==> src/rtl/verifica_pin.sv <==
// PIN verifier: checks captured keypad PINs against a stored master PIN, paces
// a lockout after repeated failures and lets upstream logic reprogram the master.
module verifica_pin #(
  parameter int unsigned MAX_TRIES   = 3,
  parameter int unsigned LOCK_TICKS  = 30,
  parameter logic [15:0] DEFAULT_PIN = 16'h1234
) (
  input  logic                             clock,
  input  logic                             reset,
  input  logic [16:0]                      pin_in,
  input  logic                             tick_1hz,
  input  logic                             prog_en,
  output logic                             granted,
  output logic                             denied,
  output logic                             prog_done,
  output logic                             locked_out,
  output logic [$clog2(MAX_TRIES+1)-1:0]   tries_left,
  output logic [7:0]                       lock_remain
);

  localparam int unsigned       TriesW    = $clog2(MAX_TRIES + 1);
  localparam logic [TriesW-1:0] MaxTries  = TriesW'(MAX_TRIES);
  localparam logic [7:0]        LockTicks = 8'(LOCK_TICKS);

  typedef enum logic [1:0] {StIdle, StCheck, StResult, StLockout} state_e;
  typedef enum logic [1:0] {OutNone, OutGrant, OutDeny, OutProg} outcome_e;

  state_e              state_q, state_d;
  outcome_e            outcome_q, outcome_d;
  logic                status_q;
  logic [15:0]         digits_q, digits_d;
  logic                prog_q, prog_d;
  logic [15:0]         master_q, master_d;
  logic [TriesW-1:0]   fail_cnt_q, fail_cnt_d;
  logic [TriesW-1:0]   tries_left_q, tries_left_d;
  logic [7:0]          lock_remain_q, lock_remain_d;
  logic                granted_q, granted_d;
  logic                denied_q, denied_d;
  logic                prog_done_q, prog_done_d;

  logic status_rise;
  logic digits_valid;

  assign status_rise  = pin_in[16] & ~status_q;
  assign digits_valid = (digits_q[15:12] <= 4'd9) && (digits_q[11:8] <= 4'd9) &&
                        (digits_q[7:4]   <= 4'd9) && (digits_q[3:0]  <= 4'd9);

  always_comb begin
    state_d       = state_q;
    outcome_d     = outcome_q;
    digits_d      = digits_q;
    prog_d        = prog_q;
    master_d      = master_q;
    fail_cnt_d    = fail_cnt_q;
    tries_left_d  = tries_left_q;
    lock_remain_d = lock_remain_q;
    granted_d     = 1'b0;
    denied_d      = 1'b0;
    prog_done_d   = 1'b0;

    unique case (state_q)
      StIdle: begin
        if (status_rise) begin
          digits_d = pin_in[15:0];
          prog_d   = prog_en;
          state_d  = StCheck;
        end
      end

      StCheck: begin
        state_d = StResult;
        if (prog_q) begin
          // Reprogramming never touches the failure counter, valid or not.
          if (digits_valid) begin
            master_d  = digits_q;
            outcome_d = OutProg;
          end else begin
            outcome_d = OutDeny;
          end
        end else if (digits_valid && (digits_q == master_q)) begin
          outcome_d  = OutGrant;
          fail_cnt_d = '0;
        end else begin
          outcome_d  = OutDeny;
          fail_cnt_d = fail_cnt_q + 1'b1;
        end
      end

      StResult: begin
        granted_d    = (outcome_q == OutGrant);
        denied_d     = (outcome_q == OutDeny);
        prog_done_d  = (outcome_q == OutProg);
        tries_left_d = MaxTries - fail_cnt_q;
        if (fail_cnt_q == MaxTries) begin
          // Loading here means a tick in this same cycle is simply lost.
          state_d       = StLockout;
          lock_remain_d = LockTicks;
        end else begin
          state_d = StIdle;
        end
      end

      StLockout: begin
        if (tick_1hz) begin
          lock_remain_d = lock_remain_q - 8'd1;
          if (lock_remain_q <= 8'd1) begin
            lock_remain_d = 8'd0;
            state_d       = StIdle;
            fail_cnt_d    = '0;
            tries_left_d  = MaxTries;
          end
        end
      end

      default: state_d = StIdle;
    endcase
  end

  always_ff @(posedge clock or negedge reset) begin
    if (!reset) begin
      state_q       <= StIdle;
      outcome_q     <= OutNone;
      status_q      <= 1'b0;
      digits_q      <= '0;
      prog_q        <= 1'b0;
      master_q      <= DEFAULT_PIN;
      fail_cnt_q    <= '0;
      tries_left_q  <= MaxTries;
      lock_remain_q <= 8'd0;
      granted_q     <= 1'b0;
      denied_q      <= 1'b0;
      prog_done_q   <= 1'b0;
    end else begin
      state_q       <= state_d;
      outcome_q     <= outcome_d;
      status_q      <= pin_in[16];
      digits_q      <= digits_d;
      prog_q        <= prog_d;
      master_q      <= master_d;
      fail_cnt_q    <= fail_cnt_d;
      tries_left_q  <= tries_left_d;
      lock_remain_q <= lock_remain_d;
      granted_q     <= granted_d;
      denied_q      <= denied_d;
      prog_done_q   <= prog_done_d;
    end
  end

  assign granted     = granted_q;
  assign denied      = denied_q;
  assign prog_done   = prog_done_q;
  assign locked_out  = (state_q == StLockout);
  assign tries_left  = tries_left_q;
  assign lock_remain = lock_remain_q;

  pulses_exclusive_a : assert property (@(posedge clock) disable iff (!reset)
    $onehot0({granted, denied, prog_done}));

  lock_count_consistent_a : assert property (@(posedge clock) disable iff (!reset)
    locked_out == (lock_remain != 8'd0));

endmodule

==> config.mk <==
export PLATFORM = asap7
export DESIGN_NAME = verifica_pin
export DESIGN_NICKNAME = d
export VERILOG_FILES = /design/src/rtl/verifica_pin.sv
export SDC_FILE = /design/constraint.sdc
export NUM_CORES = 1
export LEC_CHECK = 0
export BUFFER_PORTS_ARGS = -buffer_cell BUFx2_ASAP7_75t_R
export CAP_MARGIN = 20
export CORE_AREA = 1 1 10 10.2
export CORNER = TC
export DETAILED_ROUTE_END_ITERATION = 10
export DIE_AREA = 0 0 11 11.2
export MAX_ROUTING_LAYER = M5
export PLACE_DENSITY = 0.73
export RECOVER_POWER = 25
export SLEW_MARGIN = 15
export SYNTH_ARGS = -nofsm -noshare
export SYNTH_HDL_FRONTEND = slang
export SYNTH_SLANG_ARGS = --single-unit
==> constraint.sdc <==
# times in ps, capacitances in fF
create_clock -name clock -period 245 [get_ports clock]
set_input_delay 12.25 -clock clock [delete_from_list [all_inputs] [get_ports clock]]
set_output_delay 12.25 -clock clock [all_outputs]
set_load 2 [all_outputs]
==> flow_summary.json, run 1 <==
{
  "grt-ovfl-total": 0,
  "cts_htree_levels": 2,
  "rows": 33,
  "postRouteAntennaNets": 0,
  "powerDensity_mw_per_mm2": 23100,
  "cts_inserted_buffers": 5,
  "wl_m4_um": 55,
  "synth_area_um2": 39.3,
  "hp-class": "primary input to register",
  "synth_cell_types": 31,
  "areaGrowthSynthToFinish_pct": 36.8,
  "path_cells": "XNOR2x2 > AND4x1 > AND5x1 > AND2x2 > AO221x1",
  "crit_buf_inv": 0,
  "clkLatencyLatePin_ps": 57,
  "finalInstanceArea_um2": 53.8,
  "cts_sinks": 53,
  "dp.cells": 425,
  "outcome": "finished, final reports clean",
  "yosysSeqAreaShare_pct": 51.1,
  "ioPinCount": 35,
  "crit_path_end_kind": "register",
  "period_minus_slack_ps": 243,
  "pre_cts_ws_ps": 6.27,
  "p_total_mw": 1.24,
  "first_iter_violations": 85,
  "wl_m3_um": 381,
  "cts_tree": "built",
  "fmax_mhz": 4120,
  "initial_utilization_pct": 49.3,
  "grt_pass1_vias": 2616,
  "drt_wl_total_um": 731,
  "max_stage_delay_ps": 76,
  "port_buffers": 34,
  "ys_warn_count": 1,
  "grt_max_degree": 36,
  "postSynthCellCount": 248,
  "top_layer_used": "M5",
  "critPathMaxFanout": 3,
  "firstDrtPassIters": 4,
  "ir_drop_mv": 6.55,
  "worstMarginPinSlew_ps": 99.0,
  "nFillCells": 409,
  "die_h_um": 11.2,
  "fin_skew_ps": 6.31,
  "rsz0062_at_grt": "true",
  "layout.nets": 452,
  "cts-root-buf": "BUFx2",
  "hold_viol": 0,
  "maxSlewViolCount": 0,
  "critical-path-top-delay-family": "simple AND/OR/NAND/NOR gates",
  "reg2reg_setup_slack_ps": 2,
  "critPathKind": "register to register",
  "via_per_inst": 5.69,
  "antenna_cells": 0,
  "finalCritPeriodShare_pct": 99.1,
  "drc": 0,
  "fin_ws_ps": 2.14,
  "critPathSlowestCell": "DFFASRHQNx1",
  "dr_total_vias": 2828,
  "stdcell_count": 497,
  "wl_per_cell_um": 1.47,
  "die-area_um2": 123,
  "fp.dieW_um": 11,
  "core_area_um2": 79.9,
  "cap_violations": 0,
  "ys_ff_latch": 53,
  "crit_path_start_kind": "register",
  "place.gp.congestion": 0.611,
  "clkTransAtPathRegs_ps": 44,
  "grtUsageTotal_pct": 9.71,
  "place_area_um2": 48.1,
  "drive_gt1_share_pct": 45.7,
  "avgSynthCellArea_um2": 0.159,
  "dp_hpwl_um": 498,
  "setup_violations": 0,
  "grt_pass1_wl_um": 1200,
  "worstPathRequired_ps": 286,
  "p_leak_nw": 39.9,
  "cp.arrival_ps": 284,
  "slew-limit-headroom_pct": 69.1,
  "routedLengthm2_um": 276,
  "clockBufferDepth": 2
}
path summary, 6_finish.rpt:
path                                   start      endpoint  depth (start not counted)
worst max-delay path             digits_q[7]  outcome_q[0]                          5
worst min-delay path              pin_in[11]  digits_q[11]                          4
worst max register to register   digits_q[7]  outcome_q[0]                          5
worst min register to register  master_q[14]  master_q[14]                          1
max in group asynchronous              reset   master_q[2]                          5
min in group asynchronous              reset   master_q[4]                          5
layout by cell type, fill, tap and decap left out, types with 2 or more instances in the layout:
master | synthesis | routed
AND2x2 | 24 | 23
AND3x1 | 10 | 9
AND3x4 | 1 | 2
AND4x1 | 5 | 5
AND5x1 | 2 | 2
AO21x1 | 28 | 28
AO21x2 | 3 | 3
AO221x1 | 3 | 3
AOI21x1 | 20 | 20
AOI22x1 | 6 | 6
BUFx2 | 4 | 101
BUFx3 | 2 | 34
DFFASRHQNx1 | 53 | 53
INVx1 | 24 | 24
INVx2 | 2 | 2
NAND2x1 | 4 | 3
NAND2x2 | 2 | 3
NOR2x1 | 17 | 17
OA21x2 | 2 | 2
OAI21x1 | 5 | 5
OR3x1 | 4 | 4
OR4x1 | 2 | 2
TIEHIx1 | 1 | 53
XNOR2x2 | 16 | 16
through the flow:
stage	hold WS, ps	util [%]	TNS, ps
after floorplan	-14.4	-	-41.8
final	2.23	67.4	0
after CTS	0.0245	65.4	0
after detailed placement	19.5	60.2	0
after global routing	0.144	67.4	-6.70
after global placement	19.3	60.2	0
synthesized netlist by cell type, drive strengths merged:
library cell | count | area share, %
AND2 | 24 | 5.3
AND3 | 11 | 2.7
AND4 | 6 | 1.6
AND5 | 2 | 0.59
AO21 | 31 | 7.0
AO221 | 3 | 1.1
AOI21 | 20 | 5.9
AOI22 | 6 | 2.2
BUF | 9 | 2.6
DFFASRHQN | 53 | 51
INV | 27 | 3.3
NAND2 | 6 | 1.6
NOR2 | 17 | 3.8
OA21 | 2 | 0.52
OAI21 | 5 | 1.5
OR2 | 2 | 0.67
OR3 | 4 | 0.89
OR4 | 2 | 0.52
TIEHI | 1 | 0.11
XNOR2 | 16 | 6.5
XOR2 | 1 | 0.41
cells by family (layout without fill, tap and decap cells):
group                     count (synthesis)  count (layout)  synth area share (%)
DFF                                      53              53                  51.1
xor gates and xnor gates                 17              17                  6.93
other                                     1              53                 0.111
AOI/OAI and AO/OA                        67              67                  18.3
and+or+nand+nor                          74              75                  17.8
buffers and inverters                    36             166                  5.86
worst reg2reg max path, delay by kind of cell, from the launching register on:
family / cells / stage delay (ps)
flops: 1 / 76
xor+xnor: 1 / 36
simple gates: 3 / 91
compound gates: 1 / 24
cell type report:
class | count | area, µm² | area share (%)
sequential | 53 | 20.1 | 37.3
multi-input combinational | 159 | 17.2 | 32.0
timing repair buffer | 132 | 10.4 | 19.3
tie | 53 | 2.32 | 4.31
tap | 66 | 1.92 | 3.58
inverter | 27 | 1.28 | 2.38
clock buffer | 7 | 0.612 | 1.14
power breakdown:
part	switching, mW	internal [mW]
clock network	0.0747	0.0387
logic	0.265	0.371
registers	0.0910	0.402
state kept, by name (all words and copies together), names as in the netlist:
| name | flops |
|---|---|
| master_q | 16 |
| lock_remain | 8 |
| outcome_q | 2 |
| fail_cnt_q | 2 |
| status_q | 1 |
| granted | 1 |
| prog_done | 1 |
| denied | 1 |
| digits_q | 16 |
| tries_left | 2 |
| state_q | 2 |
| prog_q | 1 |
timing repair:
item	4_1_cts	5_1_grt
endpoints found under the setup margin	0	23
hold buffers	49	10
setup buffers	0	5
hold endpoints to repair	44	10
gates resized for setup	0	7
layer usage:
layer	global-route usage, %	vias up
M6	-	0
M7	-	-
M4	2.08	16
M3	15.9	114
M2	16.4	1562
M5	1.75	0
M1	-	1136
Note: power is estimated with default switching activity, not from simulation.
==> inputs of run 2 (changes only) <==
--- a/config.mk
+++ b/config.mk
@@ -7,12 +7,14 @@
 export LEC_CHECK = 0
 export BUFFER_PORTS_ARGS = -buffer_cell BUFx2_ASAP7_75t_R
 export CAP_MARGIN = 20
-export CORE_AREA = 1 1 10 10.2
+export CELL_PAD_IN_SITES_DETAIL_PLACEMENT = 0
+export CELL_PAD_IN_SITES_GLOBAL_PLACEMENT = 2
+export CORE_AREA = 1 1 11.5 11.7
 export CORNER = TC
 export DETAILED_ROUTE_END_ITERATION = 10
-export DIE_AREA = 0 0 11 11.2
+export DIE_AREA = 0 0 12.5 12.7
 export MAX_ROUTING_LAYER = M5
-export PLACE_DENSITY = 0.73
+export PLACE_DENSITY_LB_ADDON = 0.1
 export RECOVER_POWER = 25
 export SLEW_MARGIN = 15
 export SYNTH_ARGS = -nofsm -noshare
==> run 2 against run 1 <==
  * Clock power shrank 4%
  * Register-to-register slack is essentially flat
  * Sequential power is essentially flat
  * Hold slack gained 10 ps
  * Total power is essentially flat
  * Clock skew shrank 0.29 ps
  * Sequential share of layout area shrank 0.39 points
  * Utilization shrank 18 points
  * Flip-flop and latch count is the same
  * Maximum frequency is essentially flat
==> flow_summary.json, run 2 (synthesis results as in run 1) <==
{
  "drive_gt1_share_pct": 46.1,
  "initial_utilization_pct": 35.8,
  "utilization_pct": 49.6,
  "finalInstanceArea_um2": 54.4,
  "clkTransAtPathRegs_ps": 45,
  "clockBufferDepth": 2,
  "die_h_um": 12.7,
  "worstPathRequired_ps": 300,
  "hold_viol": 0,
  "first_iter_violations": 31,
  "crit_path_start_kind": "register",
  "p_leak_nw": 40.4,
  "pre_cts_ws_ps": 6.17,
  "ioPinCount": 35,
  "reg2reg_setup_slack_ps": 2,
  "drc": 0,
  "layout.nets": 454,
  "port_buffers": 34,
  "p_clk_share_pct": 8.8,
  "critPathMaxFanout": 35,
  "dp_hpwl_um": 516,
  "die-area_um2": 159,
  "fp.dieW_um": 12.5,
  "multiInputGateArea_um2": 17.2,
  "ff_latch_area_um2": 20.1,
  "critPathSlowestCell": "DFFASRHQNx1",
  "wl_per_cell_um": 1.48,
  "cp.arrival_ps": 298,
  "max_stage_delay_ps": 80,
  "rsz0062_at_grt": "true",
  "fin_setup_tns_ps": 0,
  "grt_max_degree": 51,
  "rows": 39,
  "place.gp.congestion": 0.536,
  "fin_skew_ps": 6.03,
  "fin_ws_ps": 1.95,
  "grt-ovfl-total": 0,
  "wl_m4_um": 44,
  "hp-class": "primary input to register",
  "wl_m3_um": 394,
  "dr_total_vias": 2816,
  "seqPwrFrac_pct": 39.5,
  "postRouteAntennaNets": 0,
  "firstDrtPassIters": 3,
  "clkLatencyLatePin_ps": 58,
  "cts_sinks": 53,
  "maxSlewViolCount": 0,
  "place_area_um2": 48.9,
  "routedLengthm2_um": 304,
  "critPathKind": "register to register",
  "nFillCells": 602,
  "crit_path_end_kind": "register",
  "setup_violations": 0,
  "finalCritPeriodShare_pct": 99.2,
  "via_per_inst": 5.50,
  "ir_drop_mv": 7.30,
  "p_switching_uw": 432,
  "outcome": "finished, final reports clean",
  "core_area_um2": 110,
  "worstMarginPinSlew_ps": 239,
  "drt_wl_total_um": 760,
  "areaGrowthSynthToFinish_pct": 38.3,
  "cts_htree_levels": 2,
  "layout_commonest_cell": "BUFx2",
  "grtUsageTotal_pct": 7.97,
  "cts_inserted_buffers": 5,
  "p_sw_share_pct": 34.8,
  "internal_power_uw": 811,
  "layout_common_cells": "102 x BUFx2, 53 x DFFASRHQNx1, 53 x TIEHIx1",
  "path_cells": "BUFx3 > AND4x1 > BUFx8 > NOR2x1 > AO21x1",
  "p_total_mw": 1.24,
  "crit_buf_inv": 2,
  "slew-limit-headroom_pct": 25.4,
  "fmax_mhz": 4110,
  "period_minus_slack_ps": 243,
  "critical-path-top-delay-family": "flip-flops",
  "cts-root-buf": "BUFx2",
  "cts_tree": "built",
  "grt_pass1_vias": 2869,
  "combPwrFrac_pct": 51.7,
  "powerDensity_mw_per_mm2": 22900,
  "antenna_cells": 0,
  "cap_violations": 0,
  "grt_pass1_wl_um": 1260
}
[run 2: per-layer routing]
| layer | share of wire, % | vias to the layer above | GRT usage, % |
|---|---|---|---|
| M1 | - | 1141 | - |
| M5 | 2.1 | 0 | 1.47 |
| M3 | 52 | 95 | 13.4 |
| M6 | 0 | 0 | - |
| M2 | 40 | 1560 | 13.1 |
| M4 | 5.8 | 20 | 1.67 |
| M7 | 0 | - | - |
[run 2: final timing paths]
| kind | start | end | cells after the start |
|---|---|---|---|
| min in group asynchronous | reset | lock_remain[2] | 5 |
| hold reg to reg | master_q[9] | master_q[9] | 1 |
| hold / removal | tick_1hz | lock_remain[3] | 4 |
| max in group asynchronous | reset | master_q[4] | 5 |
| setup reg to reg | state_q[1] | digits_q[10] | 5 |
| setup / recovery | state_q[1] | digits_q[10] | 5 |
[run 2: tightest hold or removal path, delay by kind of cell]
kind,cells,cell delay (ps)
buffers and inverters,2,34
AND/OR/NAND/NOR,1,33
AO/OA/AOI/OAI,1,12
[run 2: cell type report]
type                       instances  area share (%)
multi-input combinational        159            31.6
clock buffer                       8            1.07
tie                               53            4.26
timing repair buffer             134            19.6
sequential                        53            36.9
tap                               78            4.18
inverter                          27            2.36
[run 2: what timing repair did]
action                                  in CTS  in global routing
resized for setup                            0                  4
endpoints found under the setup margin       0                 23
setup buffers                                0                  4
hold buffers                                59                  0
endpoints found under the hold margin       75                  0
[run 2: power by group through the flow]
| stage | Combinational [mW] | Sequential (mW) | Clock, mW |
|---|---|---|---|
| after floorplan | 0.414 | 0.519 | 0 |
| after global placement | 0.608 | 0.503 | 0 |
| after detailed placement | 0.609 | 0.503 | 0 |
| after CTS | 0.626 | 0.494 | 0.114 |
| after global routing | 0.676 | 0.501 | 0.120 |
| final | 0.643 | 0.492 | 0.109 |
[run 2: metrics by stage]
step           cells  hold WS [ps]
2_1_floorplan    300         -14.4
3_3_place_gp     440          19.4
3_5_place_dp     440          19.3
4_1_cts          507          8.51
5_1_grt          512          9.72
6_report         512          12.7
==> inputs of run 3 (changes only) <==
--- a/config.mk
+++ b/config.mk
@@ -5,14 +5,14 @@
 export SDC_FILE = /design/constraint.sdc
 export NUM_CORES = 1
 export LEC_CHECK = 0
-export BUFFER_PORTS_ARGS = -buffer_cell BUFx2_ASAP7_75t_R
 export CAP_MARGIN = 20
 export CELL_PAD_IN_SITES_DETAIL_PLACEMENT = 0
-export CELL_PAD_IN_SITES_GLOBAL_PLACEMENT = 2
-export CORE_AREA = 1 1 11.5 11.7
+export CELL_PAD_IN_SITES_GLOBAL_PLACEMENT = 1
+export CORE_AREA = 1 1 10.4 10.6
 export CORNER = TC
 export DETAILED_ROUTE_END_ITERATION = 10
-export DIE_AREA = 0 0 12.5 12.7
+export DIE_AREA = 0 0 11.4 11.6
+export DONT_BUFFER_PORTS = 1
 export MAX_ROUTING_LAYER = M5
 export PLACE_DENSITY_LB_ADDON = 0.1
 export RECOVER_POWER = 25
==> run 3 against run 2 <==
  * The flow now finishes with violations (setup timing)
  * Via count down 1.8%
  * Flip-flop and latch count unchanged
  * Die area fell by 17%
  * Highest routed layer unchanged
  * Design area decreased by 2.8%
  * Sequential share of layout area up 1.0 points
  * Clock skew is 0.83 ps higher
  * Maximum frequency is 1.9% lower
  * Global-route usage rose by 1.1 points
  * Total power increased by 2.1%
  * Setup slack got worse by 4.8 ps
  * Combinational power increased by 3%
  * Largest cell class unchanged
==> flow_summary.json, run 3 (synthesis results as in run 1) <==
{
  "drt_wl_total_um": 732,
  "cts_sinks": 53,
  "firstDrtPassIters": 3,
  "grt_pass1_vias": 2714,
  "nFillCells": 478,
  "clockBufferDepth": 2,
  "port_buffers": 0,
  "grt_pass1_wl_um": 1220,
  "postRouteAntennaNets": 0,
  "hp-class": "primary input to register",
  "wl_per_cell_um": 1.50,
  "cts_htree_levels": 2,
  "layout_common_cells": "82 x BUFx2, 53 x DFFASRHQNx1, 53 x TIEHIx1",
  "cts_inserted_buffers": 5,
  "max_stage_delay_ps": 76,
  "layout_commonest_cell": "BUFx2",
  "path_cells": "AO21x1 > AND4x2 > INVx2 > OR3x1 > BUFx4f > AOI21x1",
  "areaGrowthSynthToFinish_pct": 34.5,
  "critPathKind": "register to register",
  "cap_violations": 0,
  "fin_setup_tns_ps": -7.18,
  "clkLatencyLatePin_ps": 60,
  "dp.cells": 396,
  "antenna_cells": 0,
  "fin_skew_ps": 6.86,
  "drive_gt1_share_pct": 44.0,
  "setup_violations": 5,
  "grt-ovfl-total": 0,
  "reg2reg_setup_slack_ps": -3,
  "cts_tree": "built",
  "die-area_um2": 132,
  "grt_max_degree": 54,
  "place.gp.congestion": 0.568,
  "worstPathRequired_ps": 287,
  "clkTransAtPathRegs_ps": 51,
  "stdcell_count": 488,
  "dr_total_vias": 2765,
  "finalCritPeriodShare_pct": 101,
  "crit_path_start_kind": "register",
  "outcome": "finished with violations",
  "hold_viol": 0,
  "ioPinCount": 35,
  "rsz0062_at_grt": "true",
  "critPathMaxFanout": 8,
  "initial_utilization_pct": 44.6,
  "slew-limit-headroom_pct": 23.8,
  "p_leak_nw": 38.9,
  "grtUsageTotal_pct": 9.03,
  "core_area_um2": 88.3,
  "first_iter_violations": 57,
  "fmax_mhz": 4030,
  "violations": "setup timing",
  "period_minus_slack_ps": 248,
  "maxSlewViolCount": 0,
  "layout.nets": 438,
  "crit_path_end_kind": "register",
  "ir_drop_mv": 7.46,
  "die_h_um": 11.6,
  "fin_ws_ps": -2.87,
  "finalInstanceArea_um2": 52.9,
  "dp_hpwl_um": 480,
  "via_per_inst": 5.67,
  "drc": 0,
  "powerDensity_mw_per_mm2": 24000,
  "fp.dieW_um": 11.4,
  "cp.arrival_ps": 290,
  "worstMarginPinSlew_ps": 244,
  "rows": 35,
  "place_area_um2": 45.9,
  "critPathSlowestCell": "DFFASRHQNx1",
  "cts-root-buf": "BUFx2"
}
[run 3: stage by stage]
step | power, mW | hold slack (ps) | util, % | setup WS (ps)
2_1_floorplan | 0.933 | -14.4 | - | -4.30
6_report | 1.27 | 5.77 | 59.9 | -2.87
4_1_cts | 1.25 | 3.60 | 59.2 | 0.129
3_3_place_gp | 1.07 | -7.92 | 52.0 | 6.16
5_1_grt | 1.32 | 3.46 | 59.9 | -8.59
3_5_place_dp | 1.07 | -8.11 | 52.0 | 4.20
[run 3: layer usage]
layer / part of all wire, % / wire (µm) / vias up / track usage, %
M4: 5.5 / 40 / 23 / 1.66
M5: 2.5 / 18 / 0 / 1.59
M3: 53 / 387 / 99 / 15.2
M6: 0 / 0 / 0 / -
M1: - / - / 1107 / -
M2: 39 / 286 / 1536 / 15.1
M7: 0 / 0 / - / -
[run 3: cell type report]
class	count	area (µm²)	share of cell area, %
Sequential cell	53	20.1	38.0
Inverter	27	1.28	2.43
Timing Repair Buffer	119	9.61	18.2
Clock inverter	3	0.262	0.496
Multi-Input combinational cell	158	16.9	32.0
Tap cell	70	2.04	3.86
Clock buffer	5	0.365	0.689
Tie cell	53	2.32	4.38
[run 3: timing repair]
item | CTS | global route
resized for setup | 0 | 4
setup buffers | 1 | 5
hold buffers | 77 | 0
hold endpoints to repair | 85 | 0
pin swaps | 2 | 3
cloned | 0 | 1
setup endpoints to repair | 9 | 24
[run 3: path summary, 6_finish.rpt]
| kind | cells after the start | start | to |
|---|---|---|---|
| worst max register to register | 6 | digits_q[6] | master_q[14] |
| worst min-delay path | 6 | pin_in[7] | digits_q[7] |
| worst max-delay path | 6 | digits_q[6] | master_q[14] |
| worst min register to register | 1 | master_q[11] | master_q[11] |
| max in group asynchronous | 2 | reset | master_q[5] |
| min in group asynchronous | 2 | reset | status_q |
[run 3: critical path, delay by kind of cell, from the launching register on]
family	cells	cell delay, ps
AOI/OAI and AO/OA	2	37
buffers and inverters	2	39
DFF	1	76
and+or+nand+nor	2	78
[run 3: report_power, final]
part / internal, mW / total [mW] / switching (mW) / leakage [nW]
Clock: 0.0278 / 0.115 / 0.0874 / 0.648
Sequential: 0.402 / 0.492 / 0.0899 / 9.15
Combinational: 0.395 / 0.663 / 0.268 / 29.2
Total: 0.825 / 1.27 / 0.445 / 38.9
